<file path="src/rtl/lcd_pkg.sv">
// Shared definitions for the HD44780 4-bit LCD read and write paths.
// Holds the read FSM state encoding, RS pin meanings, bus widths and the
// position of the busy flag within a status byte.
package lcd_pkg;

  localparam int unsigned LCD_NIB_W  = 4;
  localparam int unsigned LCD_BYTE_W = 8;
  localparam int unsigned LCD_BF_BIT = 7;

  localparam logic LCD_RS_CMD  = 1'b0;
  localparam logic LCD_RS_DATA = 1'b1;

  typedef enum logic [2:0] {
    ST_IDLE,
    ST_SETUP,
    ST_E_HI1,
    ST_E_LO1,
    ST_E_HI2,
    ST_E_LO2,
    ST_DONE
  } lcd_rd_state_e;

endpackage

</file>
<file path="src/rtl/lcd_read_ctrl_if.sv">
// Request/response handshake between a client and the LCD read controller.
//   master : client side   (drives req_valid, req_rs, req_wait_idle)
//   slave  : controller    (drives req_ready, resp_valid, resp_data, resp_timeout)
interface lcd_read_ctrl_if;
  import lcd_pkg::*;

  logic                  req_valid;
  logic                  req_ready;
  logic                  req_rs;
  logic                  req_wait_idle;
  logic                  resp_valid;
  logic [LCD_BYTE_W-1:0] resp_data;
  logic                  resp_timeout;

  modport master (
    output req_valid, req_rs, req_wait_idle,
    input  req_ready, resp_valid, resp_data, resp_timeout
  );

  modport slave (
    input  req_valid, req_rs, req_wait_idle,
    output req_ready, resp_valid, resp_data, resp_timeout
  );
endinterface

</file>
<file path="src/rtl/lcd_tick_gen.sv">
// Bus-phase divider: tick_o is high for one clk out of every TICK_DIV.
// restart_i zeroes the count so the next tick lands a full TICK_DIV cycles
// later (tick_o is high while the count sits at TICK_DIV-1).
//   clk, rst  : clock, async active-low reset
//   restart_i : synchronous restart of the phase
//   tick_o    : one-clk phase-end strobe
module lcd_tick_gen #(
  parameter int unsigned TICK_DIV = 50
) (
  input  logic clk,
  input  logic rst,
  input  logic restart_i,
  output logic tick_o
);

  localparam int unsigned CNT_W = (TICK_DIV > 1) ? $clog2(TICK_DIV) : 1;

  logic [CNT_W-1:0] cnt_q, cnt_d;
  logic             tick_q, tick_d;

  // Count 0..TICK_DIV-1; tick is registered one count early so it is
  // asserted exactly while the count is at its last value.
  always_comb begin
    cnt_d  = cnt_q;
    tick_d = 1'b0;
    if (restart_i) begin
      cnt_d = '0;
    end else begin
      if (cnt_q == CNT_W'(TICK_DIV - 1)) cnt_d = '0;
      else                               cnt_d = cnt_q + CNT_W'(1);
      tick_d = (cnt_q == CNT_W'(TICK_DIV - 2));
    end
  end

  always_ff @(posedge clk or negedge rst) begin
    if (!rst) begin
      cnt_q  <= '0;
      tick_q <= 1'b0;
    end else begin
      cnt_q  <= cnt_d;
      tick_q <= tick_d;
    end
  end

  assign tick_o = tick_q;

endmodule

</file>
<file path="src/rtl/lcd_read_ctrl.sv">
// Read-side controller for a 4-bit HD44780 LCD bus. Performs a two-nibble
// read (status when RS=0, DDRAM/CGRAM data when RS=1) and optionally repeats
// status reads until the busy flag clears or BUSY_POLL_MAX retries elapse.
//   clk, rst   : clock, async active-low reset
//   rd         : request/response handshake (slave side)
//   bus_busy   : tells the pin arbiter to release lcd_db to the LCD
//   lcd_rs/rw/e: LCD control pins
//   lcd_db_in  : LCD D7..D4 while the bus is tristated
module lcd_read_ctrl
  import lcd_pkg::*;
#(
  parameter int unsigned TICK_DIV      = 50,
  parameter int unsigned BUSY_POLL_MAX = 1000
) (
  input  logic                 clk,
  input  logic                 rst,
  lcd_read_ctrl_if.slave       rd,
  output logic                 bus_busy,
  output logic                 lcd_rs,
  output logic                 lcd_rw,
  output logic                 lcd_e,
  input  logic [LCD_NIB_W-1:0] lcd_db_in
);

  localparam int unsigned POLL_W = $clog2(BUSY_POLL_MAX + 1);

  lcd_rd_state_e         state_q, state_d;
  logic                  rs_q, rs_d;
  logic                  wait_q, wait_d;
  logic [LCD_BYTE_W-1:0] data_q, data_d;
  logic [POLL_W-1:0]     poll_q, poll_d;
  logic                  resp_valid_q, resp_valid_d;
  logic [LCD_BYTE_W-1:0] resp_data_q, resp_data_d;
  logic                  resp_to_q, resp_to_d;
  logic                  rdy_q, rdy_d;
  logic                  busy_q, busy_d;
  logic                  lcd_rs_q, lcd_rs_d;
  logic                  lcd_rw_q, lcd_rw_d;
  logic                  lcd_e_q, lcd_e_d;
  logic                  accept_c;
  logic                  tick;

  assign accept_c = rd.req_valid & rdy_q;

  // Phase timer; restarting on accept makes SETUP a full phase.
  lcd_tick_gen #(
    .TICK_DIV (TICK_DIV)
  ) u_tick (
    .clk       (clk),
    .rst       (rst),
    .restart_i (accept_c),
    .tick_o    (tick)
  );

  // Next-state, capture and registered-output decode.
  always_comb begin
    state_d      = state_q;
    rs_d         = rs_q;
    wait_d       = wait_q;
    data_d       = data_q;
    poll_d       = poll_q;
    resp_valid_d = 1'b0;
    resp_data_d  = resp_data_q;
    resp_to_d    = resp_to_q;

    unique case (state_q)
      ST_IDLE: begin
        if (accept_c) begin
          state_d = ST_SETUP;
          rs_d    = rd.req_rs;
          wait_d  = rd.req_wait_idle;
          poll_d  = '0;
        end
      end
      ST_SETUP: if (tick) state_d = ST_E_HI1;
      ST_E_HI1: begin
        if (tick) begin
          data_d[7:4] = lcd_db_in;
          state_d     = ST_E_LO1;
        end
      end
      ST_E_LO1: if (tick) state_d = ST_E_HI2;
      ST_E_HI2: begin
        if (tick) begin
          data_d[3:0] = lcd_db_in;
          state_d     = ST_E_LO2;
        end
      end
      ST_E_LO2: begin
        if (tick) begin
          // Only status reads in wait mode retry on BF=1.
          if (wait_q && (rs_q == LCD_RS_CMD) && data_q[LCD_BF_BIT]
              && (poll_q < POLL_W'(BUSY_POLL_MAX))) begin
            poll_d  = poll_q + POLL_W'(1);
            state_d = ST_SETUP;
          end else begin
            state_d      = ST_DONE;
            resp_valid_d = 1'b1;
            resp_data_d  = data_q;
            resp_to_d    = wait_q && (rs_q == LCD_RS_CMD) && data_q[LCD_BF_BIT];
          end
        end
      end
      ST_DONE: state_d = ST_IDLE;
      default: state_d = ST_IDLE;
    endcase

    // Pins follow the state being entered so they change on the state edge.
    rdy_d    = (state_d == ST_IDLE);
    busy_d   = (state_d != ST_IDLE);
    lcd_rw_d = state_d inside {ST_SETUP, ST_E_HI1, ST_E_LO1, ST_E_HI2, ST_E_LO2};
    lcd_e_d  = state_d inside {ST_E_HI1, ST_E_HI2};
    lcd_rs_d = lcd_rw_d ? rs_d : 1'b0;
  end

  always_ff @(posedge clk or negedge rst) begin
    if (!rst) begin
      state_q      <= ST_IDLE;
      rs_q         <= 1'b0;
      wait_q       <= 1'b0;
      data_q       <= '0;
      poll_q       <= '0;
      resp_valid_q <= 1'b0;
      resp_data_q  <= '0;
      resp_to_q    <= 1'b0;
      rdy_q        <= 1'b1;
      busy_q       <= 1'b0;
      lcd_rs_q     <= 1'b0;
      lcd_rw_q     <= 1'b0;
      lcd_e_q      <= 1'b0;
    end else begin
      state_q      <= state_d;
      rs_q         <= rs_d;
      wait_q       <= wait_d;
      data_q       <= data_d;
      poll_q       <= poll_d;
      resp_valid_q <= resp_valid_d;
      resp_data_q  <= resp_data_d;
      resp_to_q    <= resp_to_d;
      rdy_q        <= rdy_d;
      busy_q       <= busy_d;
      lcd_rs_q     <= lcd_rs_d;
      lcd_rw_q     <= lcd_rw_d;
      lcd_e_q      <= lcd_e_d;
    end
  end

  assign rd.req_ready    = rdy_q;
  assign rd.resp_valid   = resp_valid_q;
  assign rd.resp_data    = resp_data_q;
  assign rd.resp_timeout = resp_to_q;
  assign bus_busy        = busy_q;
  assign lcd_rs          = lcd_rs_q;
  assign lcd_rw          = lcd_rw_q;
  assign lcd_e           = lcd_e_q;

endmodule

</file>
<file path="src/flat_wrapper.sv">
// flat-port wrapper written by rule: the top's interface ports become plain ports
module lcd_read_ctrl_flat import lcd_pkg::*;
#(
  parameter int unsigned TICK_DIV      = 50,
  parameter int unsigned BUSY_POLL_MAX = 1000
)
  (clk, rst, bus_busy, lcd_rs, lcd_rw, lcd_e, lcd_db_in, rd_req_valid, rd_req_rs, rd_req_wait_idle, rd_req_ready, rd_resp_valid, rd_resp_data, rd_resp_timeout);
  lcd_read_ctrl_if rd_i ();
  input  logic clk;
  input  logic rst;
  output logic bus_busy;
  output logic lcd_rs;
  output logic lcd_rw;
  output logic lcd_e;
  input  logic [LCD_NIB_W-1:0] lcd_db_in;
  input wire logic [$bits(rd_i.req_valid)-1:0] rd_req_valid;
  input wire logic [$bits(rd_i.req_rs)-1:0] rd_req_rs;
  input wire logic [$bits(rd_i.req_wait_idle)-1:0] rd_req_wait_idle;
  output wire logic [$bits(rd_i.req_ready)-1:0] rd_req_ready;
  output wire logic [$bits(rd_i.resp_valid)-1:0] rd_resp_valid;
  output wire logic [$bits(rd_i.resp_data)-1:0] rd_resp_data;
  output wire logic [$bits(rd_i.resp_timeout)-1:0] rd_resp_timeout;
  assign rd_i.req_valid = rd_req_valid;
  assign rd_i.req_rs = rd_req_rs;
  assign rd_i.req_wait_idle = rd_req_wait_idle;
  assign rd_req_ready = rd_i.req_ready;
  assign rd_resp_valid = rd_i.resp_valid;
  assign rd_resp_data = rd_i.resp_data;
  assign rd_resp_timeout = rd_i.resp_timeout;
  lcd_read_ctrl #(.TICK_DIV(TICK_DIV), .BUSY_POLL_MAX(BUSY_POLL_MAX)) u_core (.clk(clk), .rst(rst), .rd(rd_i), .bus_busy(bus_busy), .lcd_rs(lcd_rs), .lcd_rw(lcd_rw), .lcd_e(lcd_e), .lcd_db_in(lcd_db_in));
endmodule
</file>
<file path="config.mk">
export PLATFORM = asap7
export DESIGN_NAME = lcd_read_ctrl_flat
export DESIGN_NICKNAME = d
export VERILOG_FILES = /design/src/rtl/lcd_pkg.sv /design/src/rtl/lcd_read_ctrl_if.sv /design/src/rtl/lcd_tick_gen.sv /design/src/rtl/lcd_read_ctrl.sv /design/src/flat_wrapper.sv
export SDC_FILE = /design/constraint.sdc
export NUM_CORES = 1
export LEC_CHECK = 0
export BUFFER_PORTS_ARGS = -buffer_cell BUFx2_ASAP7_75t_R
export CORE_MARGIN = 1.2
export CORE_UTILIZATION = 45
export CORNER = TC
export CTS_BUF_LIST = BUFx8_ASAP7_75t_R
export DETAILED_ROUTE_END_ITERATION = 10
export PLACE_DENSITY = 0.74
export SLEW_MARGIN = 20
export SYNTH_ARGS = -nofsm -noshare
export SYNTH_HDL_FRONTEND = slang
export SYNTH_HIERARCHICAL = 1
export SYNTH_MINIMUM_KEEP_SIZE = 0
export SYNTH_SLANG_ARGS = --single-unit
</file>
<file path="constraint.sdc">
# times in ps, capacitances in fF
create_clock -name clk -period 360 [get_ports clk]
set_clock_uncertainty 5 [all_clocks]
set_input_delay 36 -clock clk [delete_from_list [all_inputs] [get_ports clk]]
set_output_delay 36 -clock clk [all_outputs]
set_load 5 [all_outputs]
</file>
<file path="asap7_excerpts/config.mk">
# Some lines of asap7/config.mk
# A value set with ?= is a default, which the design's own settings replace.
export DONT_USE_CELLS          = *x1p*_ASAP7* *xp*_ASAP7*
export DONT_USE_CELLS          += SDF* ICG*
export IO_PLACER_H             ?= M4
export IO_PLACER_V             ?= M5
export MIN_ROUTING_LAYER       ?= M2
export MIN_CLK_ROUTING_LAYER   ?= M4
export MAX_ROUTING_LAYER       ?= M7
</file>
<file path="asap7_excerpts/tech.lef">
# Some lines of asap7/lef/asap7_tech_1x_201209.lef
LAYER M2
  TYPE ROUTING ;
  DIRECTION HORIZONTAL ;
  WIDTH 0.018 ;
  PITCH 0.045 0.036 ;
END M2
LAYER M3
  TYPE ROUTING ;
  DIRECTION VERTICAL ;
  PITCH 0.036 ;
  WIDTH 0.018 ;
END M3
LAYER M4
  TYPE ROUTING ;
  DIRECTION HORIZONTAL ;
  PITCH 0.048 ;
  WIDTH 0.024 ;
END M4
LAYER M5
  TYPE ROUTING ;
  DIRECTION VERTICAL ;
  PITCH 0.048 ;
  WIDTH 0.024 ;
END M5
LAYER M6
  TYPE ROUTING ;
  DIRECTION HORIZONTAL ;
  PITCH 0.064 ;
  WIDTH 0.032 ;
END M6
LAYER M7
  TYPE ROUTING ;
  DIRECTION VERTICAL ;
  PITCH 0.064 ;
  WIDTH 0.032 ;
  TYPE ROUTING ;
  DIRECTION VERTICAL ;
END M7
# Some lines of asap7/lef/asap7sc7p5t_28_R_1x_220121a.lef
SITE asap7sc7p5t
  CLASS CORE ;
  SIZE 0.054 BY 0.270 ;
END asap7sc7p5t
</file>
<file path="asap7_excerpts/setRC.tcl">
# Some lines of asap7/setRC.tcl
# kohm/um and fF/um, for estimates until the routed wires are extracted.
set_layer_rc -layer M2 -resistance 4.62311E-02 -capacitance 1.84542E-01
set_layer_rc -layer M3 -resistance 3.63251E-02 -capacitance 1.53955E-01
set_layer_rc -layer M4 -resistance 2.03083E-02 -capacitance 1.89434E-01
set_layer_rc -layer M5 -resistance 1.93005E-02 -capacitance 1.71593E-01
set_layer_rc -layer M6 -resistance 1.18619E-02 -capacitance 1.76146E-01
set_layer_rc -layer M7 -resistance 1.25311E-02 -capacitance 1.47030E-01
set_wire_rc -signal -resistance 3.23151E-02 -capacitance 1.73323E-01
set_wire_rc -clock -resistance 5.13971E-02 -capacitance 1.44549E-01
</file>
<file path="asap7_excerpts/cells.lib">
/* Excerpt of the cell library that the flow read, with its values unchanged. It holds, for a
   selection of cell families, the type with the most total area after synthesis of run 1. Some
   cells of the worst setup path after synthesis of run 1 are included. Delay tables are given for
   some arcs of that path, cut to the rows and columns near its slews and loads. Of an arc's
   conditions, only those that set its delay on the path are kept. Further tables are examples, with
   their first few index points only. All files have the units and conditions of the first.
   Everything else is left out. */
/* asap7/lib/NLDM/asap7sc7p5t_AO_RVT_TT_nldm_211120.lib.gz */
library (asap7sc7p5t_AO_RVT_TT_nldm_211120) {
  delay_model : table_lookup;
  capacitive_load_unit (1,ff);
  leakage_power_unit : "1pW";
  time_unit : "1ps";
  voltage_unit : "1V";
  input_threshold_pct_fall : 50;
  input_threshold_pct_rise : 50;
  nom_temperature : 25;
  nom_voltage : 0.7;
  output_threshold_pct_fall : 50;
  output_threshold_pct_rise : 50;
  slew_lower_threshold_pct_fall : 10;
  slew_lower_threshold_pct_rise : 10;
  slew_upper_threshold_pct_fall : 90;
  slew_upper_threshold_pct_rise : 90;
  operating_conditions (PVT_0P7V_25C) {
    process : 1;
    temperature : 25;
    voltage : 0.7;
  }
  lu_table_template (delay_template_7x7_x1) {
    variable_1 : input_net_transition;
    variable_2 : total_output_net_capacitance;
  }
  power_lut_template (power_template_7x7_x1) {
    variable_1 : input_transition_time;
    variable_2 : total_output_net_capacitance;
  }
  cell (AO21x1_ASAP7_75t_R) {
    area : 0.08748;
    leakage_power () {
      value : 121.333;
    }
    pin (Y) {
      direction : output;
      function : "(A1 * A2) + (B)";
      internal_power () {
        related_pin : "B";
        when : "(!A1 * !A2)";
        rise_power (power_template_7x7_x1) {
          index_1 ("5, 10, 20");
          index_2 ("0.72, 1.44");
          values ( \
            "0.101072, 0.105126", \
            "0.096912, 0.100737", \
            "0.092836, 0.0960597" \
          );
        }
      }
    }
    pin (A1) {
      direction : input;
      capacitance : 0.556025;
      rise_capacitance : 0.556025;
      fall_capacitance : 0.547479;
    }
    pin (A2) {
      direction : input;
      capacitance : 0.57002;
      rise_capacitance : 0.57002;
      fall_capacitance : 0.56961;
    }
    pin (B) {
      direction : input;
      capacitance : 0.570737;
      rise_capacitance : 0.56451;
      fall_capacitance : 0.570737;
    }
  }
  cell (AOI22x1_ASAP7_75t_R) {
    area : 0.1458;
    pin (Y) {
      direction : output;
      function : "(!A1 * !B1) + (!A1 * !B2) + (!A2 * !B1) + (!A2 * !B2)";
      timing () {
        related_pin : "B1";
        timing_sense : negative_unate;
        timing_type : combinational;
        when : "(!A1 * A2 * B2)";
        cell_rise (delay_template_7x7_x1) {
          index_1 ("5, 10, 20, 40");
          index_2 ("0.72, 1.44");
          values ( \
            "12.5369, 15.367", \
            "13.9653, 16.807", \
            "16.6124, 19.5234", \
            "20.7776, 24.1448" \
          );
        }
      }
    }
    pin (A1) {
      direction : input;
      capacitance : 1.07125;
      rise_capacitance : 1.07125;
      fall_capacitance : 1.05369;
    }
    pin (A2) {
      direction : input;
      capacitance : 1.20547;
      rise_capacitance : 1.20541;
      fall_capacitance : 1.20547;
    }
    pin (B1) {
      direction : input;
      capacitance : 0.977455;
      rise_capacitance : 0.977455;
      fall_capacitance : 0.976512;
    }
    pin (B2) {
      direction : input;
      capacitance : 1.12135;
      rise_capacitance : 1.10734;
      fall_capacitance : 1.12135;
    }
  }
}
/* asap7/lib/NLDM/asap7sc7p5t_INVBUF_RVT_TT_nldm_220122.lib.gz */
library (asap7sc7p5t_INVBUF_RVT_TT_nldm_211120) {
  lu_table_template (delay_template_7x7_x1) {
    variable_1 : input_net_transition;
    variable_2 : total_output_net_capacitance;
  }
  cell (BUFx6f_ASAP7_75t_R) {
    area : 0.1458;
    pin (Y) {
      direction : output;
      function : "A";
      timing () {
        related_pin : "A";
        timing_sense : positive_unate;
        timing_type : combinational;
        cell_fall (delay_template_7x7_x1) {
          index_1 ("10, 20");
          index_2 ("5.76, 11.52");
          values ( \
            "19.9362, 23.7036", \
            "23.4789, 27.2467" \
          );
        }
      }
    }
    pin (A) {
      direction : input;
      capacitance : 1.20287;
      rise_capacitance : 1.20169;
      fall_capacitance : 1.20287;
    }
  }
  cell (INVx1_ASAP7_75t_R) {
    area : 0.04374;
    leakage_power () {
      value : 51.1588;
    }
    pin (Y) {
      direction : output;
      function : "!A";
    }
    pin (A) {
      direction : input;
      capacitance : 0.619928;
      rise_capacitance : 0.619928;
      fall_capacitance : 0.619647;
    }
  }
  cell (INVx4_ASAP7_75t_R) {
    area : 0.08748;
    pin (Y) {
      direction : output;
      function : "!A";
      timing () {
        related_pin : "A";
        timing_sense : negative_unate;
        timing_type : combinational;
        cell_fall (delay_template_7x7_x1) {
          index_1 ("40, 80");
          index_2 ("2.88, 5.76");
          values ( \
            "12.6876, 17.405", \
            "16.5167, 23.0462" \
          );
        }
      }
    }
    pin (A) {
      direction : input;
      capacitance : 2.33645;
      rise_capacitance : 2.3361;
      fall_capacitance : 2.33645;
    }
  }
}
/* asap7/lib/NLDM/asap7sc7p5t_OA_RVT_TT_nldm_211120.lib.gz */
library (asap7sc7p5t_OA_RVT_TT_nldm_211120) {
  cell (OA21x2_ASAP7_75t_R) {
    area : 0.10206;
    leakage_power () {
      value : 177.822;
    }
    pin (Y) {
      direction : output;
      function : "(A1 * B) + (A2 * B)";
    }
    pin (A1) {
      direction : input;
      capacitance : 0.554684;
      rise_capacitance : 0.547145;
      fall_capacitance : 0.554684;
    }
    pin (A2) {
      direction : input;
      capacitance : 0.584891;
      rise_capacitance : 0.583924;
      fall_capacitance : 0.584891;
    }
    pin (B) {
      direction : input;
      capacitance : 0.572654;
      rise_capacitance : 0.572654;
      fall_capacitance : 0.565111;
    }
  }
}
/* asap7/lib/NLDM/asap7sc7p5t_SEQ_RVT_TT_nldm_220123.lib */
library (asap7sc7p5t_SEQ_RVT_TT_nldm_220123) {
  power_lut_template (passive_power_template_7x1) {
    variable_1 : input_transition_time;
  }
  cell (DFFASRHQNx1_ASAP7_75t_R) {
    area : 0.37908;
    leakage_power () {
      value : 288.555;
    }
    pin (QN) {
      direction : output;
      function : "IQN";
    }
    pin (CLK) {
      direction : input;
      capacitance : 0.462899;
      rise_capacitance : 0.462899;
      fall_capacitance : 0.461096;
      internal_power () {
        when : "(!D * !RESETN * !SETN * !QN)";
        rise_power (passive_power_template_7x1) {
          index_1 ("5, 10");
          values ( \
            "0.267014, 0.264108" \
          );
        }
      }
    }
    pin (D) {
      direction : input;
      capacitance : 0.561679;
      rise_capacitance : 0.561679;
      fall_capacitance : 0.558755;
    }
    pin (RESETN) {
      direction : input;
      capacitance : 0.73979;
      rise_capacitance : 0.73979;
      fall_capacitance : 0.737324;
    }
    pin (SETN) {
      direction : input;
      capacitance : 1.07945;
      rise_capacitance : 1.07724;
      fall_capacitance : 1.07945;
    }
    ff (IQN,IQNN) {
      clear : "!SETN";
      clocked_on : "CLK";
      next_state : "!D";
      preset : "!RESETN";
    }
  }
}
/* asap7/lib/NLDM/asap7sc7p5t_SIMPLE_RVT_TT_nldm_211120.lib.gz */
library (asap7sc7p5t_SIMPLE_RVT_TT_nldm_211120) {
  lu_table_template (delay_template_7x7_x1) {
    variable_1 : input_net_transition;
    variable_2 : total_output_net_capacitance;
  }
  cell (NAND2x1_ASAP7_75t_R) {
    area : 0.08748;
    leakage_power () {
      value : 91.2355;
    }
    pin (Y) {
      direction : output;
      function : "(!A) + (!B)";
    }
    pin (A) {
      direction : input;
      capacitance : 0.990183;
      rise_capacitance : 0.990183;
      fall_capacitance : 0.953971;
    }
    pin (B) {
      direction : input;
      capacitance : 0.990331;
      rise_capacitance : 0.988843;
      fall_capacitance : 0.990331;
    }
  }
  cell (OR3x1_ASAP7_75t_R) {
    area : 0.08748;
    pin (Y) {
      direction : output;
      function : "(A) + (B) + (C)";
      timing () {
        related_pin : "A";
        timing_sense : positive_unate;
        timing_type : combinational;
        cell_fall (delay_template_7x7_x1) {
          index_1 ("20, 40");
          index_2 ("0.72, 1.44");
          values ( \
            "29.6559, 33.2429", \
            "35.1281, 38.7962" \
          );
        }
      }
    }
    pin (A) {
      direction : input;
      capacitance : 0.591509;
      rise_capacitance : 0.591509;
      fall_capacitance : 0.589412;
    }
    pin (B) {
      direction : input;
      capacitance : 0.553062;
      rise_capacitance : 0.541743;
      fall_capacitance : 0.553062;
    }
    pin (C) {
      direction : input;
      capacitance : 0.553348;
      rise_capacitance : 0.540973;
      fall_capacitance : 0.553348;
    }
  }
}
</file>
Word-level counts from Yosys, hierarchy flattened
Index checks and enable logic that the tools add are counted.
W data, S select, Z words.
{"block": "word_totals", "reg_bits": 45, "latchBits": 0, "ram_bits": 0, "rom_bits": 0, "in_bits": 9, "word_cells": 72, "mem_count": 0}
{"block": "classes", "n_addsub": 2, "n_mul": 0, "div": 0, "n_lt_le_gt_ge": 1, "n_eq_ne": 15, "n_shift": 0, "n_mux": 21, "bitwise": 3, "n_reduce_logical": 14}
{"operator": "$mux W10", "n": 3}
{"operator": "$mux W3", "n": 7}
{"operator": "$pmux W10 S2", "n": 1}
{"operator": "$pmux W3 S6", "n": 1}
{"operator": "$eq A3 B2 Y1 const B", "n": 4}
{"operator": "$eq A3 B3 Y1 const B", "n": 4}
{"operator": "$eq A6 B6 Y1 const B", "n": 2}
{"operator": "$mux W6", "n": 2}
{"operator": "$add A10 B1 Y10 const B", "n": 1}
{"operator": "$lt A10 B10 Y1 const B", "n": 1}
{"operator": "$mux W1", "n": 7}
{"operator": "$add A6 B1 Y6 const B", "n": 1}
{"operator": "$eq A3 B1 Y1 const B", "n": 2}
{"operator": "$logic_not A3 Y1", "n": 2}
{"operator": "$reduce_and A2 Y1", "n": 3}
{"operator": "$reduce_bool A5 Y1", "n": 1}
{"operator": "$ne A2 B1 Y1 const B", "n": 2}
{"operator": "$reduce_and A4 Y1", "n": 1}
{"operator": "$reduce_bool A2 Y1", "n": 2}
{"operator": "$logic_and A1 B1 Y1", "n": 3}
{"operator": "$reduce_and A3 Y1", "n": 1}
{"operator": "$reduce_bool A3 Y1", "n": 1}
{"operator": "$ne A2 B2 Y1 const B", "n": 1}
{"operator": "$not A1 Y1", "n": 2}
{"operator": "$and A1 B1 Y1", "n": 1}

Depth between registers and ports, before layout
Gate-level depths: netlist of run 1.
{"block": "depth", "ltp_word": 10, "depth_mapped": 7, "depth_no_buf": 6}

By module
Netlist of run 1, hierarchy kept.
{"mod": "lcd_read_ctrl", "instances": 1, "cells_per_inst": 177, "area_per_inst_um2": 26.915, "seq_area_each_um2": 14.405}
{"mod": "lcd_tick_gen", "instances": 1, "cells_per_inst": 31, "area_per_inst_um2": 4.797, "seq_area_each_um2": 2.654}

Worst setup path after synthesis of run 1
Ideal clock, no wire load.
{"block": "synth_timing", "path_kind": "register to register", "startpoint": "register u_core.u_tick.tick_q, in the netlist u_core/u_tick/tick_o", "endpoint": "register u_core.poll_q[9]", "arrival_time_ps": 246.5, "required_ps": 327.0, "path_slack_ps": 80.6, "path_stages_with_launch": 8, "path_buffers": 1, "cell_sequence": "DFFASRHQNx1 -> INVx1 -> INVx4 -> OR4x1 -> OR3x1 -> BUFx6f -> OR3x1 -> AOI22x1"}
{"block": "synth_between", "elab_chain_cells": 2}
{"item": "start, declared", "line": "lcd_tick_gen.sv:19", "rtl": "logic tick_q, tick_d;"}
{"item": "start signal, assigned", "line": "lcd_tick_gen.sv:41", "rtl": "tick_q <= tick_d;"}
{"item": "$ne A2 B2 Y1 (no source line)"}
{"item": "$reduce_and A4 Y1 (no source line)"}
{"item": "end signal, assigned", "line": "lcd_read_ctrl.sv:136", "rtl": "poll_q <= poll_d;"}
{"item": "end, declared", "line": "lcd_read_ctrl.sv:31", "rtl": "logic [POLL_W-1:0] poll_q, poll_d;"}
Every way passes these cells.
A chain may end at the register's enable or synchronous reset.

Worst setup path after layout of run 1
{"block": "layout_timing", "startpoint": "register u_core.u_tick.tick_q, in the netlist u_core/u_tick/tick_o", "endpoint": "register u_core.state_q[0]"}
{"block": "layout_between", "elab_chain_cells": 2, "elab_cells_between_ends": 6}
{"item": "$mux W3 (on tied branches)"}
{"item": "$pmux W3 S6 *", "line": "lcd_read_ctrl.sv:66", "rtl": "unique case (state_q)"}
{"item": "via u_core.state_d[0]", "line": "lcd_read_ctrl.sv:27", "rtl": "lcd_rd_state_e state_q, state_d;"}
{"item": "end signal, assigned", "line": "lcd_read_ctrl.sv:132", "rtl": "state_q <= state_d;"}
{"item": "end, declared", "line": "lcd_read_ctrl.sv:27"}
Mark *: on every way through the listed nets, which the timed path passes. The rest lies on a longest branch.

Use of the excerpt's cells after synthesis of run 1
{"cell": "DFFASRHQNx1", "n": 45, "area_um2": 17.059}
{"cell": "AO21x1", "n": 15, "area_um2": 1.312}
{"cell": "INVx1", "n": 30, "area_um2": 1.312}
{"cell": "NAND2x1", "n": 12, "area_um2": 1.050}
{"cell": "OA21x2", "n": 10, "area_um2": 1.021}
{"cell": "OR3x1", "n": 6, "area_um2": 0.525}
{"cell": "AOI22x1", "n": 2, "area_um2": 0.292}
{"cell": "BUFx6f", "n": 2, "area_um2": 0.292}
{"cell": "INVx4", "n": 2, "area_um2": 0.175}
{"cell": "types not in the excerpt (24)", "n": 84, "area_um2": 8.675}
{"cell": "total", "n": 208, "area_um2": 31.712}

Slew, load and delay along the worst setup path after synthesis of run 1
Ideal clock, no wire load.
{"block": "synth_path_start", "path_kind": "register to register", "launch_clock_arrival_ps": 0.0}
{"cell": "DFFASRHQNx1", "arc": "CLK -> QN", "edges": "rise -> fall", "in_slew_ps": 0.0, "load_cap_fF": 0.62, "arc_delay_ps": 49.8}
{"cell": "INVx1", "arc": "A -> Y", "edges": "fall -> rise", "in_slew_ps": 20.3, "load_cap_fF": 5.61, "arc_delay_ps": 32.0}
{"cell": "INVx4", "arc": "A -> Y", "edges": "rise -> fall", "in_slew_ps": 51.8, "load_cap_fF": 3.20, "arc_delay_ps": 14.4}
{"cell": "OR4x1", "arc": "C -> Y", "edges": "fall -> fall", "in_slew_ps": 16.2, "load_cap_fF": 2.80, "arc_delay_ps": 48.6}
{"cell": "OR3x1", "arc": "A -> Y", "edges": "fall -> fall", "in_slew_ps": 28.2, "load_cap_fF": 1.20, "arc_delay_ps": 34.3}
{"cell": "BUFx6f", "arc": "A -> Y", "edges": "fall -> fall", "in_slew_ps": 16.2, "load_cap_fF": 6.44, "arc_delay_ps": 22.6}
{"cell": "OR3x1", "arc": "B -> Y", "edges": "fall -> fall", "in_slew_ps": 12.1, "load_cap_fF": 0.98, "arc_delay_ps": 30.3}
{"cell": "AOI22x1", "arc": "B1 -> Y", "edges": "fall -> rise", "in_slew_ps": 14.4, "load_cap_fF": 0.56, "arc_delay_ps": 14.5}
{"block": "synth_path_end", "arrival_time_ps": 246.5, "required_ps": 327.0, "path_slack_ps": 80.6}

==> metrics.txt, run 1 <==
chip height=10.8 um; unrepaired setup endpoints after global routing=false; switching power=about 0.058 mW; Worst Setup SP=u_core/u_tick/tick_o; Setup CP Type=reg -> reg; Port Buf Inserts=23; Total GRT Usage=under 10%; RR Startpoint=u_core/u_tick/tick_o; final core utilization=roughly 56%; htree depth=2; Synth async-reset ratio=between 90% and 100%; CTS tree=done; Boundary Pins=24; drt via density=5.92; pre-CTS setup slack=57.0 ps; reg2reg path depth=6; Worst Hold Slack=3.97 ps; Hold Startpoint=lcd_db_in[2]; Setup WS post-layout=53.2 ps; clock sink count=45; Fin Setup TNS=0 ps; Layout area overhead=18.2%; P_leak=29.2 nW; # rows=30; die area=117 um^2; Total Nets Final=284; Least-Margin Pin Slew=119 ps; CP Launch Type=flop; switching share of power=28.4%; root buf cell=BUFx8; status=finished clean; synthesized cell area=31.7 um^2; worst-skew pair later-pin latency=49 ps; Core Area=67.4 um^2; share of power burned in registers=45.8%; Comb pwr share=4.4%; Peak Freq=3260 MHz; Int Pwr=about 0.15 mW; Design Power=a little over 0.2 mW; DP Wirelength=375 um; vias=1990; grt total ovfl=0; Final setup viols=0; TritonRoute pass-1 iters=2; Syn. warnings=34; Final period util=85.2%; flops & latches, synth=45; Netlist cell types=33; Die Width=10.8 um; worst path cell trace=INVx1, INVx4, OR4x1, OR3x1, NAND2x1, OR2x2; Iter 0 DRT Violations=46; Starting Density=a little under half; n_diodes=0; share of layout cells above drive strength 1=between 20% and 30%; Period minus WS final=307 ps; Hold Crit Depth=2; Synth Flop Type=DFFASRHQNx1; post-place instance area=approximately 36 um^2; VDD IR max=2.40 mV; placed insts=327; CP max FO=9; final hold viol count=0; WP data arrival=332 ps; Mapped Cells=around 210; Clk pin slew, worst setup/hold paths=18 ps; vias in the first global route=1742; routed wire length=499 um; CP Data Required Time=385 ps; Final Cell Area=37.5 um^2; fin. max-slew vios=0; global-route wire length before repair=slightly above 800 um; Clock Tree Buf Depth=2; Worst Hold End=u_core/data_q[6]; post-CTS resize count=0; postcts setup bufs=0; Worst Hold Class=in -> reg; gp weighted congestion=between 0.5 and 0.6; R2R setup slack=53 ps; pin count of the biggest net entering global routing=28; post-route ant nets=0; Max stage delay on crit path=59 ps; maxcap violations=0; Wirelength per Cell=1.49 um; Slew headroom=62.7%; Avg Inst Size Synth=0.152 um^2; clock power share=49.7%; sequential fraction of the synthesis area=between 50% and 60%; worst reg2reg path endpoint=u_core/state_q[0]; TritonCTS buffer count=5; drc violations=0; PD cells=5440 nW/um^2; non-filler cells, final=336; # hold bufs at CTS=0; commonest cells after routing, fill and taps aside=DFFASRHQNx1 (45), TIEHIx1 (45), INVx1 (31); CP max stage cell=OR3x1; Setup crit end kind=flop
[cells by family after synthesis]
logic type | count (synthesis) | share of synthesized area (%)
AOI/OAI and AO/OA | 42 | 13.9
and+or+nand+nor | 71 | 21.1
other | 2 | 0.276
DFF | 45 | 53.8
xor gates and xnor gates | 7 | 3.54
buffers and inverters | 41 | 7.40
[cell type report]
class	count	area [um^2]
inverter	33	1.56
tie	45	1.97
sequential	45	17.1
clock inverter	3	0.219
fill	332	29.9
clock buffer	5	0.875
tap	60	1.75
timing repair buffer	25	1.84
multi-input combinational	120	12.2
[power groups by stage]
stage | registers [mW] | logic (mW) | clock network (mW)
after floorplan | 0.0960 | 0.00389 | 0
after global placement | 0.0960 | 0.00876 | 0
after detailed placement | 0.0960 | 0.00878 | 0
after CTS | 0.0935 | 0.00881 | 0.103
after global routing | 0.0934 | 0.00978 | 0.107
final | 0.0935 | 0.00905 | 0.101
[registers in the layout (all words and copies together), names as in the netlist, 3 cells and up]
signal               flops
u_core/u_tick/cnt_q      6
u_core/state_q           3
u_core/poll_q           10
u_core/rd.resp_data      8
u_core/data_q            8
[cell usage after synthesis, drive strengths merged, types with 7 or more instances]
master	count	area share, %
DFFASRHQN	45	54
OR2	7	1.9
AND2	10	2.8
NAND2	12	3.3
BUF	8	2.5
NOR2	8	2.2
INV	33	4.9
AND3	10	2.8
OR4	8	2.6
OA21	10	3.2
AO21	17	4.8
[worst max-delay path by stage]
stage / depth (start not counted) / end / slack (ps)
final: 6 / u_core/state_q[0] / 53
after global routing: 5 / u_core/state_q[0] / 45
after CTS: 6 / u_core/state_q[0] / 53
after detailed placement: 6 / u_core/state_q[0] / 57
after global placement: 6 / u_core/state_q[0] / 63
after floorplan: 7 / u_core/poll_q[9] / 81
[critical path, delay by kind of cell, from the launching register on]
kind	cells	cell delay (ps)
buf+inv	2	49
simple gates	4	177
flops	1	56
[metal layers]
layer  vias up  global-route usage [%]  wire [um]
M2        1119                    12.7        204
M4          12                    2.13         42
M1         775                       -          -
M7           -                       0          0
M5           0                    1.54         10
M6           0                       0          0
M3          84                    10.8        241
(Power assumes the default switching activity.)
==> inputs of run 2 (changes only) <==
--- a/config.mk
+++ b/config.mk
@@ -11,7 +11,7 @@
 export CORNER = TC
 export CTS_BUF_LIST = BUFx8_ASAP7_75t_R
 export DETAILED_ROUTE_END_ITERATION = 10
-export PLACE_DENSITY = 0.74
+export PLACE_DENSITY = 0.66
 export SLEW_MARGIN = 20
 export SYNTH_ARGS = -nofsm -noshare
 export SYNTH_HDL_FRONTEND = slang
==> run 2 against run 1 <==
Compared with the run above: the flow now finishes with violations (hold timing); global-route usage rose by 0.27 points; sequential power about the same; setup slack gained 0.57 ps; wire length is 2.8% higher; non-clock buffer count down 1.
==> metrics.txt, run 2 (synthesis results as in run 1) <==
commonest cells after routing, fill and taps aside=DFFASRHQNx1 (45), TIEHIx1 (45), INVx1 (30) (was DFFASRHQNx1 (45), TIEHIx1 (45), INVx1 (31)); maxcap violations=0 (unchanged); unrepaired setup endpoints after global routing=false (unchanged); pre-CTS setup slack=59.3 ps (was 57.0 ps); # rows=30 (unchanged); root buf cell=BUFx8 (unchanged); Final setup viols=0 (unchanged); worst reg2reg path endpoint=u_core/state_q[0] (unchanged); VDD IR max=1.77 mV (was 2.40 mV); Period minus WS final=306 ps (was 307 ps); CTS tree=done (unchanged); WP data arrival=333 ps (was 332 ps); final core utilization=55.6% (about the same); Least-Margin Pin Slew=133 ps (was 119 ps); DP Wirelength=382 um (was 375 um); Wirelength per Cell=1.53 um (was 1.49 um); share of layout cells above drive strength 1=27.3% (was 27.2%); Clock Tree Buf Depth=2 (unchanged); gp weighted congestion=0.536 (was 0.531); status=finished with violations (was finished clean); final hold viol count=1 (was 0); Final period util=85.1% (was 85.2%); Fin Setup TNS=0 ps (unchanged); pin count of the biggest net entering global routing=29 (was 28); Core Area=67.4 um^2 (unchanged); chip height=10.8 um (unchanged); PD cells=5520 nW/um^2 (was 5440 nW/um^2); Setup crit end kind=flop (unchanged); Slew headroom=58.5% (was 62.7%); Worst Hold Slack=-1.45 ps (was 3.97 ps); reg2reg path depth=6 (unchanged); htree depth=2 (unchanged); clock sink count=45 (unchanged); Die Width=10.8 um (unchanged); CP Data Required Time=386 ps (was 385 ps); Setup CP Type=reg -> reg (unchanged); failing checks=hold timing; routed wire length=513 um (was 499 um); vias in the first global route=1818 (was 1742); CP max stage cell=OR3x1 (unchanged); Layout area overhead=18.1% (was 18.2%); Biggest register=u_core/poll_q (unchanged); Peak Freq=3270 MHz (was 3260 MHz); Total GRT Usage=5.82% (was 5.55%); worst path cell trace=INVx1, INVx4, OR4x1, OR3x1, NAND2x1, OR2x2 (unchanged); postcts setup bufs=0 (unchanged); drt via density=5.99 (was 5.92); Port Buf Inserts=23 (unchanged); CP max FO=9 (unchanged); grt total ovfl=0 (unchanged); TritonRoute pass-1 iters=3 (was 2); M2 wire length=216 um (was 204 um); highest layer used for signal routing=M5 (unchanged); die area=117 um^2 (unchanged); max reg flops=10 (unchanged); # hold bufs at CTS=0 (unchanged); R2R setup slack=54 ps (was 53 ps); routed wl M4=40 um (was 42 um); Total Nets Final=283 (was 284); drc violations=0 (unchanged); RR Startpoint=u_core/u_tick/tick_o (unchanged); global-route wire length before repair=856 um (was 823 um); Worst Hold Class=in -> async (was in -> reg); Boundary Pins=24 (unchanged); post-route ant nets=0 (unchanged); Iter 0 DRT Violations=53 (was 46); fin. max-slew vios=0 (unchanged); vias=2007 (was 1990); TritonCTS buffer count=5 (unchanged); Starting Density=47.1% (unchanged); Max stage delay on crit path=59 ps (about the same); worst-skew pair later-pin latency=49 ps (about the same); Clk pin slew, worst setup/hold paths=17 ps (was 18 ps); n_diodes=0 (unchanged); post-CTS resize count=0 (unchanged); DR WL M3=245 um (was 241 um); CP Launch Type=flop (unchanged); P_leak=29.2 nW (about the same); Setup WS post-layout=53.8 ps (was 53.2 ps)
==> run 2: changes by cell type in the layout (fill, tap and decap cells not counted), sizes merged <==
cell  delta
BUF      -1
==> run 2: per-layer routing <==
layer | GRT usage [%] | vias to the layer above
M7 | 0 | -
M3 | 11.2 | 84
M6 | 0 | 0
M1 | - | 773
M4 | 2.16 | 14
M5 | 1.73 | 0
M2 | 13.4 | 1136
==> run 2: layout make-up <==
type | instances | area [um^2]
Multi-Input combinational cell | 120 | 12.2
Fill cell | 381 | 29.9
Inverter | 33 | 1.56
Tap cell | 60 | 1.75
Clock buffer | 5 | 0.875
Timing Repair Buffer | 24 | 1.76
Sequential cell | 45 | 17.1
Tie cell | 45 | 1.97
Clock inverter | 3 | 0.262
==> run 2: worst max path at each step <==
| stage | start | endpoint | slack [ps] |
|---|---|---|---|
| 3_5_place_dp | u_core/u_tick/tick_o | u_core/state_q[0] | 59 |
| 2_1_floorplan | u_core/u_tick/tick_o | u_core/poll_q[9] | 81 |
| 3_3_place_gp | u_core/u_tick/tick_o | u_core/state_q[0] | 61 |
| 6_report | u_core/u_tick/tick_o | u_core/state_q[0] | 54 |
| 5_1_grt | u_core/u_tick/tick_o | u_core/state_q[0] | 45 |
| 4_1_cts | u_core/u_tick/tick_o | u_core/state_q[0] | 56 |
==> run 2: worst max-delay path, delay by kind of cell, from the launching register on <==
kind | cells | cell delay, ps
buffers and inverters | 2 | 50
DFF | 1 | 56
and+or+nand+nor | 4 | 177
==> run 2: report_power, final <==
part           internal, mW  total [mW]  switching [mW]
Sequential           0.0934      0.0934               0
Clock                0.0517       0.104          0.0527
Combinational       0.00180     0.00896         0.00714
==> run 2: stage by stage <==
stage,cells,cell area (um^2),total power [mW]
floorplan,251,33.6,0.0999
global placement,327,36.3,0.105
detailed placement,327,36.3,0.105
CTS,335,37.5,0.209
global route,335,37.5,0.213
finish,335,37.5,0.207
==> inputs of run 3 (changes only) <==
--- a/config.mk
+++ b/config.mk
@@ -5,13 +5,14 @@
 export SDC_FILE = /design/constraint.sdc
 export NUM_CORES = 1
 export LEC_CHECK = 0
-export BUFFER_PORTS_ARGS = -buffer_cell BUFx2_ASAP7_75t_R
+export ABC_AREA = 1
 export CORE_MARGIN = 1.2
 export CORE_UTILIZATION = 45
 export CORNER = TC
 export CTS_BUF_LIST = BUFx8_ASAP7_75t_R
 export DETAILED_ROUTE_END_ITERATION = 10
-export PLACE_DENSITY = 0.66
+export DONT_BUFFER_PORTS = 1
+export PLACE_DENSITY = 0.63
 export SLEW_MARGIN = 20
 export SYNTH_ARGS = -nofsm -noshare
 export SYNTH_HDL_FRONTEND = slang
==> run 3 against run 2 <==
Compared with the run above: the run now ends clean; critical path depth grew 1; via count is 0.45% lower; first-iteration DRC count is 40% lower; hold slack better by 4.0 ps; sequential share of layout area fell by 2.7 points; setup slack better by 5.0 ps; global-route usage shrank 0.54 points; wire length down 1.8%; combinational power shrank 13%; critical endpoint is now u_core/rd.resp_timeout; synthesized area rose by 8.6%.
==> metrics.txt, run 3 <==
status=finished clean (was finished with violations); Compound-Gate Fraction of Synth Area=16.1% (was 13.9%); VDD IR max=2.07 mV (was 1.77 mV); chip height=11.1 um (was 10.8 um); Port Buf Inserts=0 (was 23); max reg flops=10 (unchanged); commonest cells after routing, fill and taps aside=DFFASRHQNx1 (45), TIEHIx1 (45), INVx1 (39) (was DFFASRHQNx1 (45), TIEHIx1 (45), INVx1 (30)); Boundary Pins=24 (unchanged); Fin Setup TNS=0 ps (unchanged); grt total ovfl=0 (unchanged); top cells by area, synth=DFFASRHQNx1 (50%), NOR2x1 (9.7%), AO21x1 (6.1%) (was DFFASRHQNx1 (54%), AO21x1 (4.1%), INVx1 (4.1%)); die area=124 um^2 (was 117 um^2); TritonRoute pass-1 iters=3 (unchanged); htree depth=2 (unchanged); post-CTS resize count=0 (unchanged); Avg Inst Size Synth=0.144 um^2 (was 0.152 um^2); Worst Hold Slack=2.54 ps (was -1.45 ps); sequential fraction of the synthesis area=49.5% (was 53.8%); maxcap violations=0 (unchanged); non-filler cells, final=359 (was 335); fin. max-slew vios=0 (unchanged); simple-gate portion of the synthesized area=25.1% (was 21.1%); most frequent cell after synthesis=DFFASRHQNx1 (unchanged); Iter 0 DRT Violations=32 (was 53); CP Data Required Time=386 ps (about the same); share of power burned in registers=43.6% (was 45.2%); Die Width=11.1 um (was 10.8 um); Final Cell Area=39.8 um^2 (was 37.5 um^2); XOR/XNOR Fraction of Synth Area=1.44% (was 3.54%); Reg area=17.1 um^2 (unchanged); pin count of the biggest net entering global routing=46 (was 29); final hold viol count=0 (was 1); share of layout cells above drive strength 1=20.5% (was 27.3%); Worst Hold Class=in -> reg (was in -> async); Synth Flop Type=DFFASRHQNx1 (unchanged); Biggest register=u_core/poll_q (unchanged); PD cells=5240 nW/um^2 (was 5520 nW/um^2); Core Area=72.8 um^2 (was 67.4 um^2); Peak Freq=3320 MHz (was 3270 MHz); vias in the first global route=1854 (was 1818); placed insts=344 (was 327); routed wire length=504 um (was 513 um); area leader, netlist=DFFASRHQNx1 (unchanged); vias=1998 (was 2007); unrepaired setup endpoints after global routing=false (unchanged); Design Power=0.209 mW (was 0.207 mW); WP data arrival=327 ps (was 333 ps); pre-CTS setup slack=61.0 ps (was 59.3 ps); P_leak=29.8 nW (was 29.2 nW); TritonCTS buffer count=5 (unchanged); post-route ant nets=0 (unchanged); switching share of power=27.5% (was 28.9%); CTS tree=done (unchanged); Comb pwr share=3.7% (was 4.3%); worst-skew pair later-pin latency=48 ps (was 49 ps); switching power=0.0574 mW (was 0.0598 mW); drc violations=0 (unchanged); Layout area overhead=15.6% (was 18.1%); largest family of logic cells by synthesized area=simple AND/OR/NAND/NOR gates (unchanged); Int Pwr=0.151 mW (was 0.147 mW); CP max FO=15 (was 9); Total Nets Final=305 (was 283); Starting Density=47.3% (was 47.1%); area occupied by multi-input gates=14.7 um^2 (was 12.2 um^2); Syn. warnings=34 (unchanged); Slew headroom=37.7% (was 58.5%); Synth async-reset ratio=100% (unchanged); n_diodes=0 (unchanged); final core utilization=54.7% (was 55.6%); synthesized cell area=34.4 um^2 (was 31.7 um^2); Fillers=410 (was 381); root buf cell=BUFx8 (unchanged); post-place instance area=38.1 um^2 (was 36.3 um^2); Period minus WS final=301 ps (was 306 ps); top cell type's share of synthesized area=49.5% (was 53.8%); Clk pin slew, worst setup/hold paths=18 ps (was 17 ps); Netlist cell types=34 (was 33); Setup WS post-layout=58.8 ps (was 53.8 ps); Final setup viols=0 (unchanged); Synth top cells by count=DFFASRHQNx1 (45), INVx1 (39), NOR2x1 (38) (was DFFASRHQNx1 (45), INVx1 (30), AO21x1 (15)); post-synthesis adder-cell area fraction=0% (unchanged); Clock Tree Buf Depth=2 (unchanged); clock sink count=45 (unchanged); CP Launch Type=flop (unchanged); DP Wirelength=387 um (was 382 um); clock power share=52.6% (was 50.5%); global-route wire length before repair=843 um (was 856 um); gp weighted congestion=0.535 (was 0.536); Total GRT Usage=5.28% (was 5.82%); flops & latches, synth=45 (unchanged); drt via density=5.57 (was 5.99); Final period util=83.7% (was 85.1%); Wirelength per Cell=1.40 um (was 1.53 um); Setup CP Type=reg -> reg (unchanged); Setup crit end kind=flop (unchanged); Mapped Cells=239 (was 208); Least-Margin Pin Slew=199 ps (was 133 ps); # rows=31 (was 30)
run 3: changes by cell type in the layout (fill, tap and decap cells not counted), sizes merged, moves of 4 or more:
cell	previous run	this run
NAND2	12	16
OR5	5	0
AND3	10	4
OR2	7	0
AO21	17	28
OR4	8	0
NAND3	1	5
OA21	10	4
INV	36	50
BUF	29	16
AOI21	2	10
NOR2	8	43
run 3: routing by layer:
| layer | vias up | part of all wire (%) | GRT usage (%) | wire, um |
|---|---|---|---|---|
| M5 | 0 | 3.6 | 1.85 | 18 |
| M7 | - | 0 | 0 | 0 |
| M4 | 18 | 5.8 | 1.62 | 29 |
| M2 | 1120 | 40 | 11.7 | 201 |
| M3 | 58 | 50 | 10.6 | 254 |
| M1 | 802 | - | - | - |
| M6 | 0 | 0 | 0 | 0 |
run 3: kinds of logic after synthesis:
group | Yosys count
compound gates | 54
xor+xnor | 3
buf+inv | 51
flops | 45
other cells | 2
simple gates | 84
run 3: worst paths after layout:
check	from	endpoint	slack, ps	cells past startpoint
max	u_core/state_q[1]	u_core/rd.resp_timeout	59	7
min	rd_req_wait_idle	u_core/wait_q	3	2
max reg2reg	u_core/state_q[1]	u_core/rd.resp_timeout	59	7
min reg2reg	u_core/poll_q[1]	u_core/poll_q[1]	55	1
max in group asynchronous	rst	u_core/rd.req_ready	249	1
min in group asynchronous	rst	u_core/poll_q[1]	19	1
run 3: repair_timing:
item                                   CTS  global route
hold buffers                             7             0
endpoints found under the hold margin   55             0
setup buffers                            0             0
run 3: power groups by stage:
stage / clock network, mW / registers [mW] / logic [mW]
final: 0.110 / 0.0910 / 0.00780
after global routing: 0.115 / 0.0909 / 0.00855
after CTS: 0.112 / 0.0910 / 0.00774
after detailed placement: 0 / 0.0935 / 0.00337
after global placement: 0 / 0.0935 / 0.00338
after floorplan: 0 / 0.0935 / 0.00337
run 3: cell type report:
type	instances	share of cell area, %
Clock buffer	6	2.64
Clock inverter	2	0.403
Inverter	48	5.71
Multi-Input combinational cell	141	37.0
Sequential cell	45	42.9
Tap cell	62	4.54
Tie cell	45	4.95
Timing Repair Buffer	10	1.94
run 3: worst max-delay path, stage by stage, from the launching register on:
cell         delay [ps]
DFFASRHQNx1          79
INVx1                20
OR3x2                49
NOR2x1               22
NAND2x1              30
BUFx3                44
NOR2x1               14
AO21x1               18
